This run uses the IHP SG13G2 PDK with a modified .lib file. The gates' delay, capacitance and power values were changed, so the results differ from those of the original IHP SG13G2. The other PDK files (.lef, .gds, wire RC) are unchanged.

$ cat config.mk
export PLATFORM = ihp-sg13g2
export DESIGN_NAME = multicycle_sequencer
export DESIGN_NICKNAME = d
export VERILOG_FILES = /design/src/rtl/multicycle_sequencer_pkg.sv /design/src/rtl/multicycle_sequencer_mem_wait_timer.sv /design/src/rtl/multicycle_sequencer.sv
export SDC_FILE = /design/constraint.sdc
export NUM_CORES = 1
export LEC_CHECK = 0
export BUFFER_PORTS_ARGS = -buffer_cell sg13g2_buf_2
export CORE_ASPECT_RATIO = 0.8
export CORE_UTILIZATION = 45
export DETAILED_ROUTE_END_ITERATION = 16
export GPL_ROUTABILITY_DRIVEN = 1
export GPL_TIMING_DRIVEN = 0
export LIB_FILES = /design/modified/sg13g2_stdcell_typ_1p20V_25C.lib
export PLACE_DENSITY = 0.77
export SKIP_CTS_REPAIR_TIMING = 1
export SLEW_MARGIN = 10
export SYNTH_ARGS = -nofsm -noshare
export SYNTH_HDL_FRONTEND = slang
export SYNTH_SLANG_ARGS = --single-unit
$ cat constraint.sdc
create_clock -name clk -period 3 [get_ports clk]
set_input_delay 0 -clock clk [delete_from_list [all_inputs] [get_ports clk]]
set_output_delay 0 -clock clk [all_outputs]
set_load 0.01 [all_outputs]
$ cat src/rtl/multicycle_sequencer_pkg.sv
`default_nettype none
`ifndef MULTICYCLE_SEQUENCER_PKG_SV
`define MULTICYCLE_SEQUENCER_PKG_SV
// ============================================================================
// Module   : multicycle_sequencer_pkg
// Brief    : Shared opcode classes, sequencer states and ALU control codes
// Revision : 1.0 - initial release
// ============================================================================
package multicycle_sequencer_pkg;

    typedef enum logic [2:0] {
        OP_RTYPE   = 3'd0,
        OP_ITYPE   = 3'd1,
        OP_LOAD    = 3'd2,
        OP_STORE   = 3'd3,
        OP_CBRANCH = 3'd4,
        OP_BTYPE   = 3'd5,
        OP_MOV     = 3'd6,
        OP_INVALID = 3'd7
    } op_t;

    typedef enum logic [2:0] {
        ST_IDLE      = 3'd0,
        ST_FETCH     = 3'd1,
        ST_DECODE    = 3'd2,
        ST_EXECUTE   = 3'd3,
        ST_MEM       = 3'd4,
        ST_WRITEBACK = 3'd5,
        ST_FAULT     = 3'd7
    } state_t;

    // ALU control codes shared with the instruction decoder
    localparam logic [3:0] c_ALU_AND    = 4'b0000;
    localparam logic [3:0] c_ALU_ORR    = 4'b0001;
    localparam logic [3:0] c_ALU_ADD    = 4'b0010;
    localparam logic [3:0] c_ALU_SUB    = 4'b0110;
    localparam logic [3:0] c_ALU_PASS_B = 4'b0111;
    localparam logic [3:0] c_ALU_NOR    = 4'b1100;

    function automatic logic is_mem_op(input op_t op);
        return (op == OP_LOAD) || (op == OP_STORE);
    endfunction

endpackage
`endif
`default_nettype wire

$ cat src/rtl/multicycle_sequencer_mem_wait_timer.sv
`default_nettype none
// ============================================================================
// Module   : mem_wait_timer
// Brief    : Saturating wait counter flagging when LIMIT unanswered cycles hit
// Revision : 1.0 - initial release
// ============================================================================
module mem_wait_timer #(
    parameter int LIMIT = 16
) (
    input  logic clk,
    input  logic resetN,
    input  logic i_clear,
    input  logic i_enable,
    output logic o_limit_reached
);

    localparam int             CW    = (LIMIT > 1) ? $clog2(LIMIT) : 1;
    localparam logic [CW-1:0] c_MAX = CW'((LIMIT > 0) ? LIMIT - 1 : 0);

    logic [CW-1:0] r_count_q;
    logic [CW-1:0] w_count_d;

    always_comb begin
        w_count_d = r_count_q;
        if (i_clear) begin
            w_count_d = '0;
        end else if (i_enable && (r_count_q != c_MAX)) begin
            w_count_d = r_count_q + CW'(1);
        end
    end

    always_ff @(posedge clk) begin
        if (!resetN) begin
            r_count_q <= '0;
        end else begin
            r_count_q <= w_count_d;
        end
    end

    // The current cycle is the LIMIT-th unanswered one when the count sits at LIMIT-1
    generate
        if (LIMIT == 0) begin : g_disabled
            assign o_limit_reached = 1'b0;
        end else begin : g_enabled
            assign o_limit_reached = (r_count_q == c_MAX);
        end
    endgenerate

endmodule
`default_nettype wire

$ cat src/rtl/multicycle_sequencer.sv
`default_nettype none
// ============================================================================
// Module   : multicycle_sequencer
// Brief    : FETCH/DECODE/EXECUTE/MEM/WRITEBACK control FSM for LEGv8 datapath
// Revision : 1.0 - initial release
// ============================================================================
module multicycle_sequencer
    import multicycle_sequencer_pkg::*;
#(
    parameter int MEM_TIMEOUT = 16,
    parameter int COUNT_WIDTH = 32
) (
    input  logic                   clk,
    input  logic                   resetN,
    input  logic                   run,
    input  logic [2:0]             opType,
    input  logic                   regWriteFlag,
    input  logic                   zeroFlag,
    input  logic                   imemReady,
    input  logic                   dmemReady,
    output logic                   imemReq,
    output logic                   irWrite,
    output logic                   aluEnable,
    output logic                   dmemReq,
    output logic                   dmemWrite,
    output logic                   regFileWrite,
    output logic                   memToReg,
    output logic                   pcWrite,
    output logic                   pcSelBranch,
    output logic                   busy,
    output logic                   fault,
    output logic [COUNT_WIDTH-1:0] instrCount
);

    state_t                 r_state_q, w_state_d;
    op_t                    r_op_q, w_op_d;
    logic                   r_reg_write_q, w_reg_write_d;
    logic [COUNT_WIDTH-1:0] r_count_q, w_count_d;
    logic                   w_retire;
    logic                   w_timer_clear;
    logic                   w_timer_enable;
    logic                   w_limit_reached;

    always_comb begin
        w_state_d     = r_state_q;
        w_op_d        = r_op_q;
        w_reg_write_d = r_reg_write_q;
        w_count_d     = r_count_q;
        w_retire      = 1'b0;
        imemReq       = 1'b0;
        irWrite       = 1'b0;
        aluEnable     = 1'b0;
        dmemReq       = 1'b0;
        dmemWrite     = 1'b0;
        regFileWrite  = 1'b0;
        memToReg      = 1'b0;
        pcWrite       = 1'b0;
        pcSelBranch   = 1'b0;
        fault         = 1'b0;
        busy          = (r_state_q != ST_IDLE);

        case (r_state_q)
            ST_IDLE: begin
                if (run) begin
                    w_state_d = ST_FETCH;
                end
            end
            ST_FETCH: begin
                imemReq = 1'b1;
                irWrite = imemReady;
                if (imemReady) begin
                    w_state_d = ST_DECODE;
                end else if (w_limit_reached) begin
                    w_state_d = ST_FAULT;
                end
            end
            ST_DECODE: begin
                w_op_d        = op_t'(opType);
                w_reg_write_d = regWriteFlag;
                w_state_d     = (op_t'(opType) == OP_INVALID) ? ST_FAULT : ST_EXECUTE;
            end
            ST_EXECUTE: begin
                aluEnable = 1'b1;
                case (r_op_q)
                    OP_LOAD, OP_STORE:         w_state_d = ST_MEM;
                    OP_RTYPE, OP_ITYPE, OP_MOV: w_state_d = ST_WRITEBACK;
                    OP_CBRANCH: begin
                        pcWrite     = 1'b1;
                        pcSelBranch = zeroFlag;
                        w_retire    = 1'b1;
                    end
                    OP_BTYPE: begin
                        pcWrite     = 1'b1;
                        pcSelBranch = 1'b1;
                        w_retire    = 1'b1;
                    end
                    default:                   w_state_d = ST_FAULT;
                endcase
            end
            ST_MEM: begin
                dmemReq   = 1'b1;
                dmemWrite = (r_op_q == OP_STORE);
                if (dmemReady) begin
                    if (r_op_q == OP_STORE) begin
                        pcWrite  = 1'b1;
                        w_retire = 1'b1;
                    end else begin
                        w_state_d = ST_WRITEBACK;
                    end
                end else if (w_limit_reached) begin
                    w_state_d = ST_FAULT;
                end
            end
            ST_WRITEBACK: begin
                regFileWrite = r_reg_write_q;
                memToReg     = (r_op_q == OP_LOAD);
                pcWrite      = 1'b1;
                w_retire     = 1'b1;
            end
            ST_FAULT: begin
                fault = 1'b1;
            end
            default: begin
                w_state_d = ST_FAULT;
            end
        endcase

        // run is only consulted at retirement, so a mid-instruction drop still completes it
        if (w_retire) begin
            w_count_d = r_count_q + COUNT_WIDTH'(1);
            w_state_d = run ? ST_FETCH : ST_IDLE;
        end
    end

    assign w_timer_clear  = (w_state_d != r_state_q) &&
                            ((w_state_d == ST_FETCH) || (w_state_d == ST_MEM));
    assign w_timer_enable = ((r_state_q == ST_FETCH) && !imemReady) ||
                            ((r_state_q == ST_MEM) && !dmemReady);

    mem_wait_timer #(
        .LIMIT (MEM_TIMEOUT)
    ) u_mem_wait_timer (
        .clk             (clk),
        .resetN          (resetN),
        .i_clear         (w_timer_clear),
        .i_enable        (w_timer_enable),
        .o_limit_reached (w_limit_reached)
    );

    always_ff @(posedge clk) begin
        if (!resetN) begin
            r_state_q     <= ST_IDLE;
            r_op_q        <= OP_RTYPE;
            r_reg_write_q <= 1'b0;
            r_count_q     <= '0;
        end else begin
            r_state_q     <= w_state_d;
            r_op_q        <= w_op_d;
            r_reg_write_q <= w_reg_write_d;
            r_count_q     <= w_count_d;
        end
    end

    assign instrCount = r_count_q;

    // Mutual exclusion of register write and data memory request is structural
    // (WRITEBACK vs MEM), but keep an explicit guard for integration.
    always_ff @(posedge clk) begin
        if (resetN) begin
            assert (!(regFileWrite && dmemReq));
        end
    end

endmodule
`default_nettype wire

$ cat ihp-sg13g2_excerpts/config.mk
# Some lines of ihp-sg13g2/config.mk
# The design's config.mk overrides what is set with ?=.
export DONT_USE_CELLS += \
sg13g2_lgcp_1 \
sg13g2_sighold \
sg13g2_slgcp_1 \
sg13g2_dfrbp_2
export IO_PLACER_V ?= Metal2
export IO_PLACER_H ?= Metal3
export MIN_ROUTING_LAYER    ?= Metal2
export MAX_ROUTING_LAYER    ?= Metal5
$ cat ihp-sg13g2_excerpts/tech.lef
# Some lines of ihp-sg13g2/lef/sg13g2_tech.lef
LAYER Metal2
  TYPE ROUTING ;
  DIRECTION VERTICAL ;
  PITCH 0.48 ;
  WIDTH 0.20 ;
END Metal2
LAYER Metal3
  TYPE ROUTING ;
  DIRECTION HORIZONTAL ;
  PITCH 0.42 ;
  WIDTH 0.20 ;
END Metal3
LAYER Metal4
  TYPE ROUTING ;
  DIRECTION VERTICAL ;
  PITCH 0.48 ;
  WIDTH 0.20 ;
END Metal4
LAYER Metal5
  TYPE ROUTING ;
  DIRECTION HORIZONTAL ;
  PITCH 0.42 ;
  WIDTH 0.20 ;
END Metal5
# Some lines of ihp-sg13g2/lef/sg13g2_stdcell.lef
SITE CoreSite
  CLASS CORE ;
  SIZE 0.48 BY 3.78 ;
END CoreSite
$ cat ihp-sg13g2_excerpts/setRC.tcl
# Some lines of ihp-sg13g2/setRC.tcl
# kohm/um and pF/um, for estimates until the routed wires are extracted.
set_layer_rc -layer Metal2 -resistance 2.53519E-03 -capacitance 1.69121E-04
set_layer_rc -layer Metal3 -resistance 1.54329E-03 -capacitance 1.82832E-04
set_layer_rc -layer Metal4 -resistance 6.31424E-04 -capacitance 1.66454E-04
set_layer_rc -layer Metal5 -resistance 6.84051E-04 -capacitance 8.57431E-05
set_wire_rc -signal -resistance 2.07259E-03 -capacitance 1.73072E-04
set_wire_rc -clock -resistance 2.48603E-03 -capacitance 1.44812E-04
$ cat ihp-sg13g2_excerpts/modified/cells.lib
/* modified .lib (not the original values) */
/* Excerpt of the modified library that the flow read. It holds, for a selection of cell families,
   the type with the most instances after synthesis of the first run. Some cells of the worst setup
   path after layout of the first run are included. Delay tables are given for some arcs of that
   path, cut to the rows and columns near its slews and loads. Where several tables fit an arc's
   edges, the slowest sets its delay; tables that set no delay on this path are left out. Further
   tables are examples, with their first few index points only. Other cells, attributes and tables
   are omitted. */
/* /design/modified/sg13g2_stdcell_typ_1p20V_25C.lib (modified) */
library (sg13g2_stdcell_typ_1p20V_25C) {
  delay_model : table_lookup;
  capacitive_load_unit (1,pf);
  leakage_power_unit : "1pW";
  time_unit : "1ns";
  voltage_unit : "1V";
  input_threshold_pct_fall : 50;
  input_threshold_pct_rise : 50;
  nom_voltage : 1.2;
  output_threshold_pct_fall : 50;
  output_threshold_pct_rise : 50;
  slew_lower_threshold_pct_fall : 20;
  slew_lower_threshold_pct_rise : 20;
  slew_upper_threshold_pct_fall : 80;
  slew_upper_threshold_pct_rise : 80;
  power_lut_template (POWER_7x7ds1) {
    variable_1 : input_transition_time;
    variable_2 : total_output_net_capacitance;
  }
  lu_table_template (TIMING_DELAY_7x7ds1) {
    variable_1 : input_net_transition;
    variable_2 : total_output_net_capacitance;
  }
  power_lut_template (passive_POWER_7x1ds1) {
    variable_1 : input_transition_time;
  }
  cell (sg13g2_a21oi_1) {
    area : 9.072;
    cell_leakage_power : 161.413;
    pin (Y) {
      direction : "output";
      function : "!((A1*A2)+B1)";
      timing () {
        related_pin : "A2";
        timing_sense : negative_unate;
        timing_type : combinational;
        cell_fall (TIMING_DELAY_7x7ds1) {
          index_1 ("0.174, 0.3294");
          index_2 ("0.001, 0.0234");
          values ( \
            "0.174681, 0.397133", \
            "0.224971, 0.499001" \
          );
        }
      }
      internal_power () {
        related_pin : "B1";
        rise_power (POWER_7x7ds1) {
          index_1 ("0.0186, 0.0966, 0.174");
          index_2 ("0.001, 0.0234");
          values ( \
            "0.00132287, 0.00158681", \
            "0.0012878, 0.00144001", \
            "0.00137864, 0.00139485" \
          );
        }
      }
    }
    pin (A1) {
      direction : "input";
      capacitance : 0.00343587;
      rise_capacitance : 0.00340395;
      fall_capacitance : 0.00346779;
    }
    pin (A2) {
      direction : "input";
      capacitance : 0.00347642;
      rise_capacitance : 0.00352923;
      fall_capacitance : 0.0034236;
    }
    pin (B1) {
      direction : "input";
      capacitance : 0.00328125;
      rise_capacitance : 0.00336163;
      fall_capacitance : 0.00320088;
    }
  }
  cell (sg13g2_a22oi_1) {
    area : 10.8486;
    pin (Y) {
      direction : "output";
      function : "!((A1*A2)+(B1*B2))";
      timing () {
        related_pin : "B1";
        timing_sense : negative_unate;
        timing_type : combinational;
        when : "(A1 * !A2)";
        cell_fall (TIMING_DELAY_7x7ds1) {
          index_1 ("0.0186, 0.0966, 0.174, 0.3294");
          index_2 ("0.001, 0.0234, 0.039");
          values ( \
            "0.0750429, 0.253119, 0.375204", \
            "0.124291, 0.32427, 0.447778", \
            "0.154232, 0.38459, 0.513863", \
            "0.19473, 0.483431, 0.628631" \
          );
        }
      }
    }
    pin (A1) {
      direction : "input";
      capacitance : 0.00353812;
      rise_capacitance : 0.00351185;
      fall_capacitance : 0.00356438;
    }
    pin (A2) {
      direction : "input";
      capacitance : 0.00352909;
      rise_capacitance : 0.00358765;
      fall_capacitance : 0.00347054;
    }
    pin (B1) {
      direction : "input";
      capacitance : 0.00346317;
      rise_capacitance : 0.00361956;
      fall_capacitance : 0.0033068;
    }
    pin (B2) {
      direction : "input";
      capacitance : 0.00343754;
      rise_capacitance : 0.00350982;
      fall_capacitance : 0.00336528;
    }
  }
  cell (sg13g2_and3_1) {
    area : 12.7008;
    cell_leakage_power : 173.061;
    pin (X) {
      direction : "output";
      function : "(A*B*C)";
      timing () {
        related_pin : "A";
        timing_sense : positive_unate;
        timing_type : combinational;
        cell_rise (TIMING_DELAY_7x7ds1) {
          index_1 ("0.0186, 0.0966");
          index_2 ("0.001, 0.0234");
          values ( \
            "0.148336, 0.273088", \
            "0.200805, 0.3264" \
          );
        }
      }
    }
    pin (A) {
      direction : "input";
      capacitance : 0.00235822;
      rise_capacitance : 0.0023516;
      fall_capacitance : 0.00236483;
    }
    pin (B) {
      direction : "input";
      capacitance : 0.0023384;
      rise_capacitance : 0.00237757;
      fall_capacitance : 0.00229923;
    }
    pin (C) {
      direction : "input";
      capacitance : 0.00234591;
      rise_capacitance : 0.00239625;
      fall_capacitance : 0.00229557;
    }
  }
  cell (sg13g2_buf_1) {
    area : 7.2576;
    cell_leakage_power : 159.96;
    pin (X) {
      direction : "output";
      function : "A";
    }
    pin (A) {
      direction : "input";
      capacitance : 0.00271607;
      rise_capacitance : 0.00275128;
      fall_capacitance : 0.00268086;
    }
  }
  cell (sg13g2_buf_16) {
    area : 45.36;
    pin (X) {
      direction : "output";
      function : "A";
      timing () {
        related_pin : "A";
        timing_sense : positive_unate;
        timing_type : combinational;
        cell_fall (TIMING_DELAY_7x7ds1) {
          index_1 ("0.0186, 0.0966");
          index_2 ("0.001, 0.3744");
          values ( \
            "0.12309, 0.252642", \
            "0.195306, 0.327382" \
          );
        }
      }
    }
    pin (A) {
      direction : "input";
      capacitance : 0.0204599;
      rise_capacitance : 0.020803;
      fall_capacitance : 0.0201168;
    }
  }
  cell (sg13g2_dfrbpq_1) {
    area : 48.9888;
    cell_leakage_power : 709.617;
    pin (Q) {
      direction : "output";
      function : "IQ";
      timing () {
        related_pin : "CLK";
        timing_sense : non_unate;
        timing_type : rising_edge;
        cell_fall (TIMING_DELAY_7x7ds1) {
          index_1 ("0.0186, 0.0966");
          index_2 ("0.0234, 0.039, 0.0648");
          values ( \
            "0.219574, 0.255918, 0.315902", \
            "0.259196, 0.295683, 0.355636" \
          );
        }
      }
    }
    pin (CLK) {
      direction : "input";
      capacitance : 0.00332362;
      rise_capacitance : 0.00356322;
      fall_capacitance : 0.00304408;
      internal_power () {
        rise_power (passive_POWER_7x1ds1) {
          index_1 ("0.0186, 0.0966");
          values ( \
            "0.00695948, 0.00671611" \
          );
        }
      }
    }
    pin (D) {
      direction : "input";
      capacitance : 0.00170354;
      rise_capacitance : 0.00169144;
      fall_capacitance : 0.00171566;
    }
    pin (RESET_B) {
      direction : "input";
      capacitance : 0.00610399;
      rise_capacitance : 0.00611591;
      fall_capacitance : 0.00609406;
    }
    ff (IQ,IQN) {
      clear : "RESET_B'";
      clocked_on : "CLK";
      next_state : "D";
    }
  }
  cell (sg13g2_inv_1) {
    area : 5.4432;
    cell_leakage_power : 82.5342;
    pin (Y) {
      direction : "output";
      function : "!(A)";
    }
    pin (A) {
      direction : "input";
      capacitance : 0.00355564;
      rise_capacitance : 0.00361981;
      fall_capacitance : 0.00349148;
    }
  }
  cell (sg13g2_inv_8) {
    area : 18.144;
    pin (Y) {
      direction : "output";
      function : "!(A)";
      timing () {
        related_pin : "A";
        timing_sense : negative_unate;
        timing_type : combinational;
        cell_rise (TIMING_DELAY_7x7ds1) {
          index_1 ("0.0186, 0.0966");
          index_2 ("0.001, 0.1872");
          values ( \
            "0.0300503, 0.155715", \
            "0.0552913, 0.233708" \
          );
        }
      }
    }
    pin (A) {
      direction : "input";
      capacitance : 0.0278389;
      rise_capacitance : 0.0283366;
      fall_capacitance : 0.0273411;
    }
  }
  cell (sg13g2_mux2_1) {
    area : 18.144;
    cell_leakage_power : 416.313;
    pin (X) {
      direction : "output";
      function : "(!S*A0)+(S*A1)";
      timing () {
        related_pin : "A0";
        timing_sense : positive_unate;
        timing_type : combinational;
        cell_rise (TIMING_DELAY_7x7ds1) {
          index_1 ("0.0186, 0.0966, 0.174");
          index_2 ("0.001, 0.0234, 0.039");
          values ( \
            "0.100314, 0.189982, 0.246345", \
            "0.145406, 0.235497, 0.291982", \
            "0.176091, 0.267316, 0.323983" \
          );
        }
      }
    }
    pin (A0) {
      direction : "input";
      capacitance : 0.00367033;
      rise_capacitance : 0.00372637;
      fall_capacitance : 0.00361427;
    }
    pin (A1) {
      direction : "input";
      capacitance : 0.00380769;
      rise_capacitance : 0.00386351;
      fall_capacitance : 0.00375186;
    }
    pin (S) {
      direction : "input";
      capacitance : 0.00666641;
      rise_capacitance : 0.0067275;
      fall_capacitance : 0.00660532;
    }
  }
  cell (sg13g2_nand4_1) {
    area : 10.8864;
    cell_leakage_power : 134.611;
    pin (Y) {
      direction : "output";
      function : "!(A*B*C*D)";
      timing () {
        related_pin : "C";
        timing_sense : negative_unate;
        timing_type : combinational;
        cell_fall (TIMING_DELAY_7x7ds1) {
          index_1 ("0.0186, 0.0966");
          index_2 ("0.001, 0.0234, 0.039");
          values ( \
            "0.0926519, 0.300823, 0.444157", \
            "0.122663, 0.335909, 0.47973" \
          );
        }
      }
    }
    pin (A) {
      direction : "input";
      capacitance : 0.00261264;
      rise_capacitance : 0.00264125;
      fall_capacitance : 0.00258402;
    }
    pin (B) {
      direction : "input";
      capacitance : 0.00273941;
      rise_capacitance : 0.00282735;
      fall_capacitance : 0.00265146;
    }
    pin (C) {
      direction : "input";
      capacitance : 0.00275645;
      rise_capacitance : 0.00285596;
      fall_capacitance : 0.00265695;
    }
    pin (D) {
      direction : "input";
      capacitance : 0.0027294;
      rise_capacitance : 0.00284036;
      fall_capacitance : 0.00261845;
    }
  }
  cell (sg13g2_nor2_1) {
    area : 7.2576;
    cell_leakage_power : 194.87;
    pin (Y) {
      direction : "output";
      function : "!(A+B)";
      timing () {
        related_pin : "A";
        timing_sense : negative_unate;
        timing_type : combinational;
        cell_rise (TIMING_DELAY_7x7ds1) {
          index_1 ("0.0186, 0.0966");
          index_2 ("0.001, 0.0234");
          values ( \
            "0.0515959, 0.212688", \
            "0.080701, 0.250969" \
          );
        }
      }
      internal_power () {
        related_pin : "B";
        rise_power (POWER_7x7ds1) {
          index_1 ("0.0186, 0.0966");
          index_2 ("0.001, 0.0234, 0.039");
          values ( \
            "0.00133116, 0.00158014, 0.00158163", \
            "0.00128145, 0.00142919, 0.00145036" \
          );
        }
      }
    }
    pin (A) {
      direction : "input";
      capacitance : 0.00331434;
      rise_capacitance : 0.00328328;
      fall_capacitance : 0.00334541;
    }
    pin (B) {
      direction : "input";
      capacitance : 0.00318178;
      rise_capacitance : 0.00326212;
      fall_capacitance : 0.00310142;
    }
  }
  cell (sg13g2_o21ai_1) {
    area : 9.072;
    cell_leakage_power : 169.698;
    pin (Y) {
      direction : "output";
      function : "!((A1+A2)*B1)";
      timing () {
        related_pin : "A1";
        timing_sense : negative_unate;
        timing_type : combinational;
        cell_rise (TIMING_DELAY_7x7ds1) {
          index_1 ("0.0186, 0.0966, 0.174");
          index_2 ("0.001, 0.0234");
          values ( \
            "0.125662, 0.420419", \
            "0.179255, 0.48134", \
            "0.214102, 0.533478" \
          );
        }
      }
    }
    pin (A1) {
      direction : "input";
      capacitance : 0.00394471;
      rise_capacitance : 0.00405309;
      fall_capacitance : 0.00383634;
    }
    pin (A2) {
      direction : "input";
      capacitance : 0.0039085;
      rise_capacitance : 0.00412722;
      fall_capacitance : 0.00368978;
    }
    pin (B1) {
      direction : "input";
      capacitance : 0.00375527;
      rise_capacitance : 0.00386056;
      fall_capacitance : 0.00364998;
    }
  }
  cell (sg13g2_or3_1) {
    area : 12.7008;
    cell_leakage_power : 171.911;
    pin (X) {
      direction : "output";
      function : "(A+B+C)";
      timing () {
        related_pin : "A";
        timing_sense : positive_unate;
        timing_type : combinational;
        cell_rise (TIMING_DELAY_7x7ds1) {
          index_1 ("0.0186, 0.0966");
          index_2 ("0.001, 0.0234");
          values ( \
            "0.0794044, 0.162602", \
            "0.129694, 0.213377" \
          );
        }
      }
    }
    pin (A) {
      direction : "input";
      capacitance : 0.00329467;
      rise_capacitance : 0.00330811;
      fall_capacitance : 0.00328125;
    }
    pin (B) {
      direction : "input";
      capacitance : 0.00321009;
      rise_capacitance : 0.00325676;
      fall_capacitance : 0.00316342;
    }
    pin (C) {
      direction : "input";
      capacitance : 0.00305191;
      rise_capacitance : 0.00317423;
      fall_capacitance : 0.00292961;
    }
  }
  cell (sg13g2_tiehi) {
    area : 7.2576;
    cell_leakage_power : 70.8406;
    pin (L_HI) {
      direction : "output";
      function : "1";
    }
  }
  cell (sg13g2_xor2_1) {
    area : 14.5152;
    cell_leakage_power : 423.231;
    pin (X) {
      direction : "output";
      function : "(A^B)";
      timing () {
        related_pin : "A";
        timing_sense : non_unate;
        timing_type : combinational;
        cell_rise (TIMING_DELAY_7x7ds1) {
          index_1 ("0.0186, 0.0966");
          index_2 ("0.001, 0.0234, 0.039");
          values ( \
            "0.110405, 0.358454, 0.528342", \
            "0.164198, 0.420682, 0.591123" \
          );
        }
      }
    }
    pin (A) {
      direction : "input";
      capacitance : 0.00614744;
      rise_capacitance : 0.00622061;
      fall_capacitance : 0.00607426;
    }
    pin (B) {
      direction : "input";
      capacitance : 0.0054951;
      rise_capacitance : 0.00558194;
      fall_capacitance : 0.00540826;
    }
  }
}
The following results are with the modified .lib, not the original.
## Word level (Yosys, flattened, before mapping)

Index checks and enable logic that the tools add are counted.

- Memory bits (read-only): 0
- Logic and storage cells: 66
- Bits in writable memories: 0
- Memories: 0
- Flip-flop bits (word level): 43
- Latch bits: 0

- Reductions and logical operators: 16
- Order comparisons: 0
- Bitwise operators: 1
- Divide/modulo/power cells: 0
- Shift-type cells: 0
- Equal/unequal tests: 18
- Multiplexer cells: 24
- Add/subtract/negate cells: 2
- Multiply operators: 0

Operator list:

| cell | number |
|---|---|
| 32-bit by 1-bit adder with 32-bit output (second input constant) | 1 |
| 3-bit == test (second input constant) | 8 |
| 3-bit 2-to-1 mux | 7 |
| 3-bit case mux with 6 select lines | 1 |
| 1-bit 2-to-1 mux | 13 |
| 3-bit by 2-bit == test with 1-bit output (second input constant) | 4 |
| 3-bit by 1-bit == test with 1-bit output (second input constant) | 3 |
| 3-bit case mux with 3 select lines | 1 |
| 2-bit OR reduction | 4 |
| 3-bit logical NOT | 2 |
| 4-bit by 1-bit adder with 4-bit output (second input constant) | 1 |
| 4-bit == test (second input constant) | 1 |
| 1-bit logical AND | 4 |
| 4-bit inequality test (second input constant) | 1 |
| 3-bit inequality test | 1 |
| 1-bit case mux with 3 select lines | 1 |
| 3-bit nonzero test | 1 |
| 3-bit OR reduction | 1 |
| 1-bit logical NOT | 2 |
| 1-bit logical OR | 2 |
| 1-bit case mux with 2 select lines | 1 |
| 1-bit inverter | 1 |

## Longest topological paths before layout

Gate-level depths: netlist of the first run.

- Depth after elaboration: 9
- Gate-level depth with buffers: 11
- Mapped depth without buffers: 7

## Cells and area by module

Synthesis of the first run repeated with hierarchy kept, for this count alone.

- Cell total of the unflattened synthesis: 277
- Area total of the unflattened synthesis: 4399.9 µm²

By module, submodules not included:

| module | cells each | area an instance (µm²) | instances | sequential area each (µm²) |
|---|---|---|---|---|
| multicycle_sequencer | 255 | 4051.5 | 1 | 1910.6 |
| mem_wait_timer | 22 | 348.4 | 1 | 196.0 |

## Worst setup path after synthesis of the first run

No wires, ideal clock.

- Kind: reg2reg
- Start: register r_state_q[0]
- End: register r_count_q[17], in the netlist instrCount[17]
- Setup slack: 0.672 ns
- Data arrival time: 2.161 ns
- Stages on the path, launching flop included: 12
- Setup time: 0.167 ns
- Clock period less this slack: 2.328 ns
- Required time: 2.833 ns
- Cell sequence: dfrbpq_1 > buf_8 > nand2b_2 > nor3_2 > a22oi_1 > buf_4 > inv_8 > nand4_1 > buf_4 > buf_8 > o21ai_1 > a21oi_1

- Word-level cells in the longest chain between the ends: 2

RTL lines:

| element | line | source |
|---|---|---|
| start, declared | multicycle_sequencer.sv:35 | `state_t r_state_q, w_state_d;` |
| start signal, assigned | multicycle_sequencer.sv:157 | `r_state_q <= w_state_d;` |
| 3-bit == test or 3-bit by 2-bit == test with 1-bit output (tied branches) | multicycle_sequencer.sv:62 | `case (r_state_q)` |
| 1-bit case mux with 3 select lines * | multicycle_sequencer.sv:62 |  |
| end signal, assigned | multicycle_sequencer.sv:160 | `r_count_q <= w_count_d;` |
| end, declared | multicycle_sequencer.sv:38 | `logic [COUNT_WIDTH-1:0] r_count_q, w_count_d;` |

Every way passes the cells marked *; elsewhere a longest branch is shown, timed or not.
A chain may end at the register's enable or synchronous reset.

## Worst setup path in the final report of the first run

- Start: register r_state_q[2]
- End: register r_count_q[19], in the netlist instrCount[19]

The elaborated chain is that of the path after synthesis.

## Cells and area after synthesis of the first run, for the excerpt's cell types

Cells by type:

| library cell | number | area (µm²) |
|---|---|---|
| dfrbpq_1 | 43 | 2106.5 |
| nor2_1 | 34 | 246.8 |
| a21oi_1 | 24 | 217.7 |
| o21ai_1 | 24 | 217.7 |
| nand4_1 | 18 | 196.0 |
| inv_1 | 14 | 76.2 |
| buf_1 | 11 | 79.8 |
| xor2_1 | 9 | 130.6 |
| or3_1 | 8 | 101.6 |
| and3_1 | 7 | 88.9 |
| a22oi_1 | 3 | 32.5 |
| mux2_1 | 2 | 36.3 |
| inv_8 | 1 | 18.1 |
| tiehi | 1 | 7.3 |
| types not in the excerpt (19) | 95 | 996.1 |
| all cells | 294 | 4552.2 |

## Slew, load and delay along the final worst setup path of the first run

Extracted parasitics: loads include the wires, and delays are computed at the effective capacitance, not at the whole load.

- Kind: reg2reg
- Clock arrival at the launching flip-flop: 0.5287 ns

Arcs:

| library cell | arc | edge in and out | input wire delay (ns) | input slew (ns) | load (pF) | cell delay (ns) |
|---|---|---|---|---|---|---|
| dfrbpq_1 | CLK -> Q | rise -> fall | 0.0000 | 0.0947 | 0.0295 | 0.2723 |
| nand2b_2 | A_N -> Y | fall -> fall | 0.0002 | 0.1008 | 0.0293 | 0.2202 |
| o21ai_1 | A1 -> Y | fall -> rise | 0.0002 | 0.1284 | 0.0042 | 0.2373 |
| a22oi_1 | B1 -> Y | rise -> fall | 0.0000 | 0.1633 | 0.0123 | 0.2643 |
| buf_8 | A -> X | fall -> fall | 0.0002 | 0.2088 | 0.0327 | 0.2824 |
| inv_8 | A -> Y | fall -> rise | 0.0005 | 0.0677 | 0.0354 | 0.0749 |
| nand4_1 | C -> Y | rise -> fall | 0.0007 | 0.0601 | 0.0118 | 0.2106 |
| buf_8 | A -> X | fall -> fall | 0.0001 | 0.1974 | 0.0310 | 0.2759 |
| buf_16 | A -> X | fall -> fall | 0.0005 | 0.0656 | 0.0347 | 0.1784 |
| buf_16 | A -> X | fall -> fall | 0.0006 | 0.0464 | 0.0472 | 0.1647 |
| o21ai_1 | A1 -> Y | fall -> rise | 0.0009 | 0.0492 | 0.0069 | 0.2249 |
| a21oi_1 | A2 -> Y | rise -> fall | 0.0001 | 0.2184 | 0.0072 | 0.2551 |

- Data arrival time: 3.1939 ns
- Required time: 3.3801 ns
- Setup slack: 0.1862 ns

The following results are with the modified .lib, not the original.
==> results of run 1 <==
## sequential cells by signal (all words and copies together), names as in the netlist
signal,cells
u_mem_wait_timer.r_count_q,4
instrCount,32
r_state_q,3
r_reg_write_q,1
r_op_q,3
## cell type report
type | instances | area, µm²
Clock inverter | 5 | 27.2
Tie cell | 43 | 312
Fill cell | 538 | 3870
Buffer | 15 | 181
Timing Repair Buffer | 80 | 818
Inverter | 15 | 94.3
Sequential cell | 43 | 2110
Clock buffer | 9 | 131
Multi-Input combinational cell | 219 | 2180
## cell families (layout without fill, tap and decap cells)
group | after synthesis | count (layout) | synth area share (%)
AND/OR/NAND/NOR | 147 | 147 | 30.8
multiplexers | 2 | 2 | 0.797
buffers and inverters | 31 | 124 | 5.70
AO/OA/AOI/OAI | 55 | 55 | 11.5
flip-flops | 43 | 43 | 46.3
other | 1 | 43 | 0.159
XOR/XNOR | 15 | 15 | 4.78
## worst max-delay path, stage by stage, from the launching register on
cell and delay, ns:
dfrbpq_1 0.27, nand2b_2 0.22, o21ai_1 0.24, a22oi_1 0.26, buf_8 0.28, inv_8 0.07, nand4_1 0.21, buf_8 0.28
buf_16 0.18, buf_16 0.16, o21ai_1 0.22, a21oi_1 0.26
## per-layer routing
metal,wire length [µm],share of wire (%),up-vias
Metal1,-,-,1291
Metal2,4860,51,1115
Metal3,4310,46,79
Metal4,279,3.0,0
Metal5,0,0,-
## per-stage QoR
stage	total power [µW]	std cells	setup slack [ns]	TNS (ns)	hold WS, ns
2_1_floorplan	567	336	0.672	0	0.134
3_3_place_gp	591	388	0.437	0	0.308
3_5_place_dp	597	400	-0.426	-2.35	0.319
4_1_cts	802	414	-0.448	-2.76	-0.256
5_1_grt	851	429	-0.0292	-0.0292	0.0183
6_report	806	429	0.186	0	0.0435
## Yosys cell counts (2+ instances only)
| cell type | instances |
|---|---|
| dfrbpq_1 | 43 |
| nor2_1 | 34 |
| a21oi_1 | 24 |
| o21ai_1 | 24 |
| nand2_1 | 18 |
| nand4_1 | 18 |
| inv_1 | 14 |
| buf_1 | 11 |
| nand3_1 | 11 |
| nand2b_1 | 9 |
| xor2_1 | 9 |
| nor3_1 | 8 |
| or3_1 | 8 |
| and3_1 | 7 |
| nor2b_1 | 7 |
| and2_1 | 6 |
| nor4_1 | 6 |
| xnor2_1 | 6 |
| nand3b_1 | 5 |
| and4_1 | 4 |
| a221oi_1 | 3 |
| a22oi_1 | 3 |
| buf_4 | 2 |
| buf_8 | 2 |
| mux2_1 | 2 |
| nand2b_2 | 2 |
| or2_1 | 2 |
## power groups by stage
| stage | combinational [µW] | clock (µW) | sequential, µW |
|---|---|---|---|
| 3_3_place_gp | 83.5 | 0 | 508 |
| 3_5_place_dp | 88.4 | 0 | 508 |
| 6_report | 98.4 | 212 | 496 |
| 5_1_grt | 111 | 244 | 497 |
| 4_1_cts | 88.8 | 220 | 494 |
| 2_1_floorplan | 60.5 | 0 | 506 |
## worst paths after layout
kind                                                    from                                          to  slack (ns)
setup / recovery                     r_state_q[2]$_SDFF_PN0_                 instrCount[19]$_SDFFE_PN0P_        0.19
hold reg to reg   u_mem_wait_timer.r_count_q[3]$_SDFFE_PP0P_  u_mem_wait_timer.r_count_q[3]$_SDFFE_PP0P_        0.39
hold / removal                                     dmemReady                     r_state_q[1]$_SDFF_PN0_        0.04
setup reg to reg                     r_state_q[2]$_SDFF_PN0_                 instrCount[19]$_SDFFE_PN0P_        0.19
==> impl_results.md, run 1 <==
* Outcome: finished clean
* Routed via count at 2,485
* Fraction of layout cells with a size suffix above 1 at 17.2%
* Pwr Density at 138 nW/µm²
* Post-synthesis sequential area ratio at 46.3%
* Worst endpoint required time at 3.38 ns
* DR vias/cell at 5.79
* Sequential fraction of design power at 61.5%
* Routing usage on Metal2 at 16.8%
* Most common cell after layout, fill and taps aside: buf_2
* DRT Wirelength at 9.46 mm
* First-pass GRT wire length at 14.8 mm
* VDD IR max at 0.00127 V
* Metal3 Use GR at 11.5%
* MaxCap Viol Count at 0
* Main synth FF type: dfrbpq_1
* Slew HR at 79.5%
* Initial Util at 46.8%
* DRT iter0 DRCs at 203
* Share of power burned in the clock network at 26.3%
* Startpoint Class: flop
* Post-route cell area at 5850 µm²
* Area Overhead vs Synth at 28.5%
* Number of warnings issued by yosys at 1
* Worst-path clk slew at 0.10 ns
* GR Util Metal4 at 0.276%
* FP Rows at 23
* Detail Route Antenna Nets at 0
* Fin crit share at 93.8%
* Grt total ovfl at 0
* Pleak at 0.350 µW
* Clk root buf: buf_4
* H-tree lvl count at 3
* GRT Total Usage at 7.00%
* Max FO, Critical Path at 8
* Combinational power share at 12.2%
* GP Congestion at 0.491
* Worst Setup End Kind: flop
* Number of global-route vias before repair at 2,402
* First-pass DRT Iterations at 4
* Num ports at 53
* Cell Area, Synth at 4550 µm²
* Worst-margin pin slew at 0.514 ns
* WP data arrival at 3.19 ns
* Most frequent cells in the layout: 55 x buf_2, 43 x tiehi, 42 x dfrbpq_1, 34 x nor2_1, 28 x buf_1
* Internal power at 588 µW
* Die area at 18,400 µm²
* Port Buffer Count at 52
* CTS buffer count at 9
* Pins over their fanout limit at 0
* Chip width at 147 µm
* Clock sink count at 43
* Top-area cell type share of the netlist area at 46.3%
* Top cells by area, synth: dfrbpq_1 46%, nor2_1 5.4%, a21oi_1 4.8%, o21ai_1 4.8%, nand4_1 4.3%
* Die height at 125 µm
* Clk_skew at 0.0121 ns
* Core area at 9720 µm²
* WHS Path Cells at 4
* WL per Instance at 22.0 µm
* Switch share at 27.0%
* Cell depth of the worst flop-to-flop path at 11
* CP Class: flop to flop
* Final hold violation count at 0
* Well tap count at 0
* HPWL after DPL at 7.33 mm
* CTS tree: built
* Mapped Cells at 294
* Cell variety after synth at 33
* DR DRC count at 0
* Fin. max-slew vios at 0
* # setup viols final at 0
* Skew-Pair Late Insertion Delay at 0.54 ns
* Cell taking the most area after synthesis: dfrbpq_1
* Fin util at 60.2%
* Hold WC Path Type: primary input to flop
* Syn Area/Cell at 15.5 µm²
* Post-DP Area at 5420 µm²
* ANT cells at 0
* Largest net degree at the start of global routing at 9
* GR peak layer: Metal2
* Initial antenna violation count at 0
* Sw power at 218 µW
* FMAX at 355 MHz
* Post-layout minimum cycle time at 2.81 ns
* Maximum buffer depth of the clock tree at 2
* Flop and latch count out of synthesis at 43
* Nets at 436
(Power assumes the default switching activity.)
==> inputs of run 2 (changes only) <==
Settings changed: CORE_UTILIZATION 45 to 25, PLACE_DENSITY 0.77 to 0.51.
The following results are with the modified .lib, not the original.
==> impl_results.md, run 2 (synthesized netlist as in run 1, its figures left out) <==
* Area Overhead vs Synth at 29.9%
* Clk root buf: buf_8
* Num ports at 53 (unchanged)
* Clk_skew at 0.00573 ns (-0.00633 ns)
* VDD IR max at 0.00109 V (-14%)
* Final worst setup slack at 0.246 ns (+0.0595 ns)
* First-pass GRT wire length at 15.2 mm (+3.0%)
* Max FO, Critical Path at 8 (unchanged)
* First-pass DRT Iterations at 4 (unchanged)
* Skew-Pair Late Insertion Delay at 0.40 ns (-0.14 ns)
* Most frequent cells in the layout: 54 x buf_2, 43 x tiehi, 42 x dfrbpq_1, 34 x nor2_1, 31 x buf_1
* Final hold violation count at 0 (unchanged)
* Hold WC Path Type: primary input to flop
* Routing usage on Metal2 at 10.1% (-6.7 points)
* DRT iter0 DRCs at 95 (-53%)
* RSZ-0062 raised after global routing: false
* Grt total ovfl at 0 (unchanged)
* FP Rows at 31 (+35%)
* Worst Setup End Kind: flop
* Worst-margin pin slew at 0.598 ns (+0.0846 ns)
* Setup TNS Final at 0 ns (unchanged)
* Pins over their fanout limit at 0 (unchanged)
* Nets at 436 (unchanged)
* Pre-CTS WS at -0.380 ns (+0.0463 ns)
* Die area at 28,900 µm² (+57%)
* Share of power burned in the clock network at 34.0% (+7.7 points)
* Die height at 156 µm (+25%)
* Startpoint Class: flop
* CTS buffer count at 9 (unchanged)
* Slew HR at 76.1% (-3.4 points)
* Sequential fraction of design power at 55.3% (-6.2 points)
* Pwr Density at 153 nW/µm² (+11%)
* Combinational power share at 10.7% (-1.5 points)
* Internal power at 654 µW (+11%)
* Post-layout minimum cycle time at 2.75 ns (-0.0595 ns)
* WP data arrival at 2.99 ns (-0.20 ns)
* Initial Util at 25.9% (-21 points)
* Most common cell after layout, fill and taps aside: buf_2
* GR Util Metal4 at 0% (-0.28 points)
* Sw power at 250 µW (+15%)
* Core area at 17,600 µm² (+81%)
* Fillers at 1,192 (+120%)
* Worst-path clk slew at 0.07 ns (-0.03 ns)
* Max FFs per register at 32 (unchanged)
* Largest net degree at the start of global routing at 9 (unchanged)
* GRT Total Usage at 4.63% (-2.4 points)
* Detail Route Antenna Nets at 0 (unchanged)
* MaxCap Viol Count at 0 (unchanged)
* ANT cells at 0 (unchanged)
* Pleak at 0.937 µW (+170%)
* Clock sink count at 43 (unchanged)
* Cell Count Post-Placement at 400 (unchanged)
* GR peak layer: Metal2
* Switch share at 27.6% (+0.63 points)
* DR vias/cell at 5.56 (-4.0%)
* Maximum buffer depth of the clock tree at 2 (unchanged)
* Fraction of layout cells with a size suffix above 1 at 17.0% (-0.23 points)
* HPWL after DPL at 7.80 mm (+6.4%)
* DR DRC count at 0 (unchanged)
* Total design power at 905 µW (+12%)
* Number of global-route vias before repair at 2,421 (+0.79%)
* DRT Wirelength at 10.0 mm (+5.8%)
* Fin. max-slew vios at 0 (unchanged)
* H-tree lvl count at 3 (unchanged)
* Initial antenna violation count at 0 (unchanged)
* Metal3 Use GR at 8.52% (-3.0 points)
* WL per Instance at 23.3 µm (+5.8%)
* CP Class: flop to flop
* GP Congestion at 0.495 (+0.71%)
* Chip width at 186 µm (+26%)
* Outcome: finished clean
* Port Buffer Count at 52 (unchanged)
* FMAX at 363 MHz (+2.2%)
* Fin crit share at 91.8% (-2.0 points)
* Fin cells at 429 (unchanged)
* # setup viols final at 0 (unchanged)
* Worst endpoint required time at 3.24 ns (-0.14 ns)
* Routed via count at 2,386 (-4.0%)
* CTS tree: built
* Well tap count at 0 (unchanged)
[run 2: final timing paths]
path	endpoint	from	cells after the start	slack [ns]
worst max-delay path	instrCount[18]$_SDFFE_PN0P_	r_state_q[0]$_SDFF_PN0_	12	0.25
worst min-delay path	r_state_q[0]$_SDFF_PN0_	run	4	0.07
worst max register to register	instrCount[18]$_SDFFE_PN0P_	r_state_q[0]$_SDFF_PN0_	12	0.25
worst min register to register	u_mem_wait_timer.r_count_q[3]$_SDFFE_PP0P_	u_mem_wait_timer.r_count_q[3]$_SDFFE_PP0P_	2	0.37
[run 2: power groups by stage]
stage	Sequential, µW	Combinational (µW)	Clock (µW)
detailed placement	508	88.4	0
global placement	508	86.8	0
CTS	498	88.9	320
global route	500	108	347
finish	500	96.7	308
floorplan	506	60.5	0
[run 2: final cells by class]
type | instances | area [µm²] | area share (%)
Sequential cell | 43 | 2110 | 35.7
Timing Repair Buffer | 80 | 798 | 13.5
Clock inverter | 5 | 27.2 | 0.460
Buffer | 15 | 181 | 3.07
Tie cell | 43 | 312 | 5.28
Clock buffer | 9 | 212 | 3.59
Inverter | 15 | 94.3 | 1.60
Multi-Input combinational cell | 219 | 2180 | 36.9
[run 2: layer usage]
metal / wire, µm / vias to the layer above
Metal2: 4990 / 1067
Metal4: 63 / 0
Metal3: 4950 / 26
Metal1: - / 1293
Metal5: 0 / -
[run 2: critical path, stage by stage, from the launching register on]
cell and delay (ns):
dfrbpq_2 0.24, buf_16 0.17, nand2b_2 0.15, nor3_2 0.14, a22oi_1 0.29, buf_8 0.29, inv_8 0.07, nand4_1 0.21
buf_8 0.28, buf_16 0.18, buf_16 0.16, o21ai_1 0.19, a21oi_1 0.20
[run 2: through the flow]
step | cell area (µm²) | hold WS, ns | util, %
final | 5910 | 0.0681 | 33.6
after detailed placement | 5420 | 0.306 | 30.8
after global placement | 5330 | 0.307 | 30.3
after floorplan | 4860 | 0.134 | -
after global routing | 5910 | 0.0577 | 33.6
after CTS | 5660 | -0.126 | 32.1
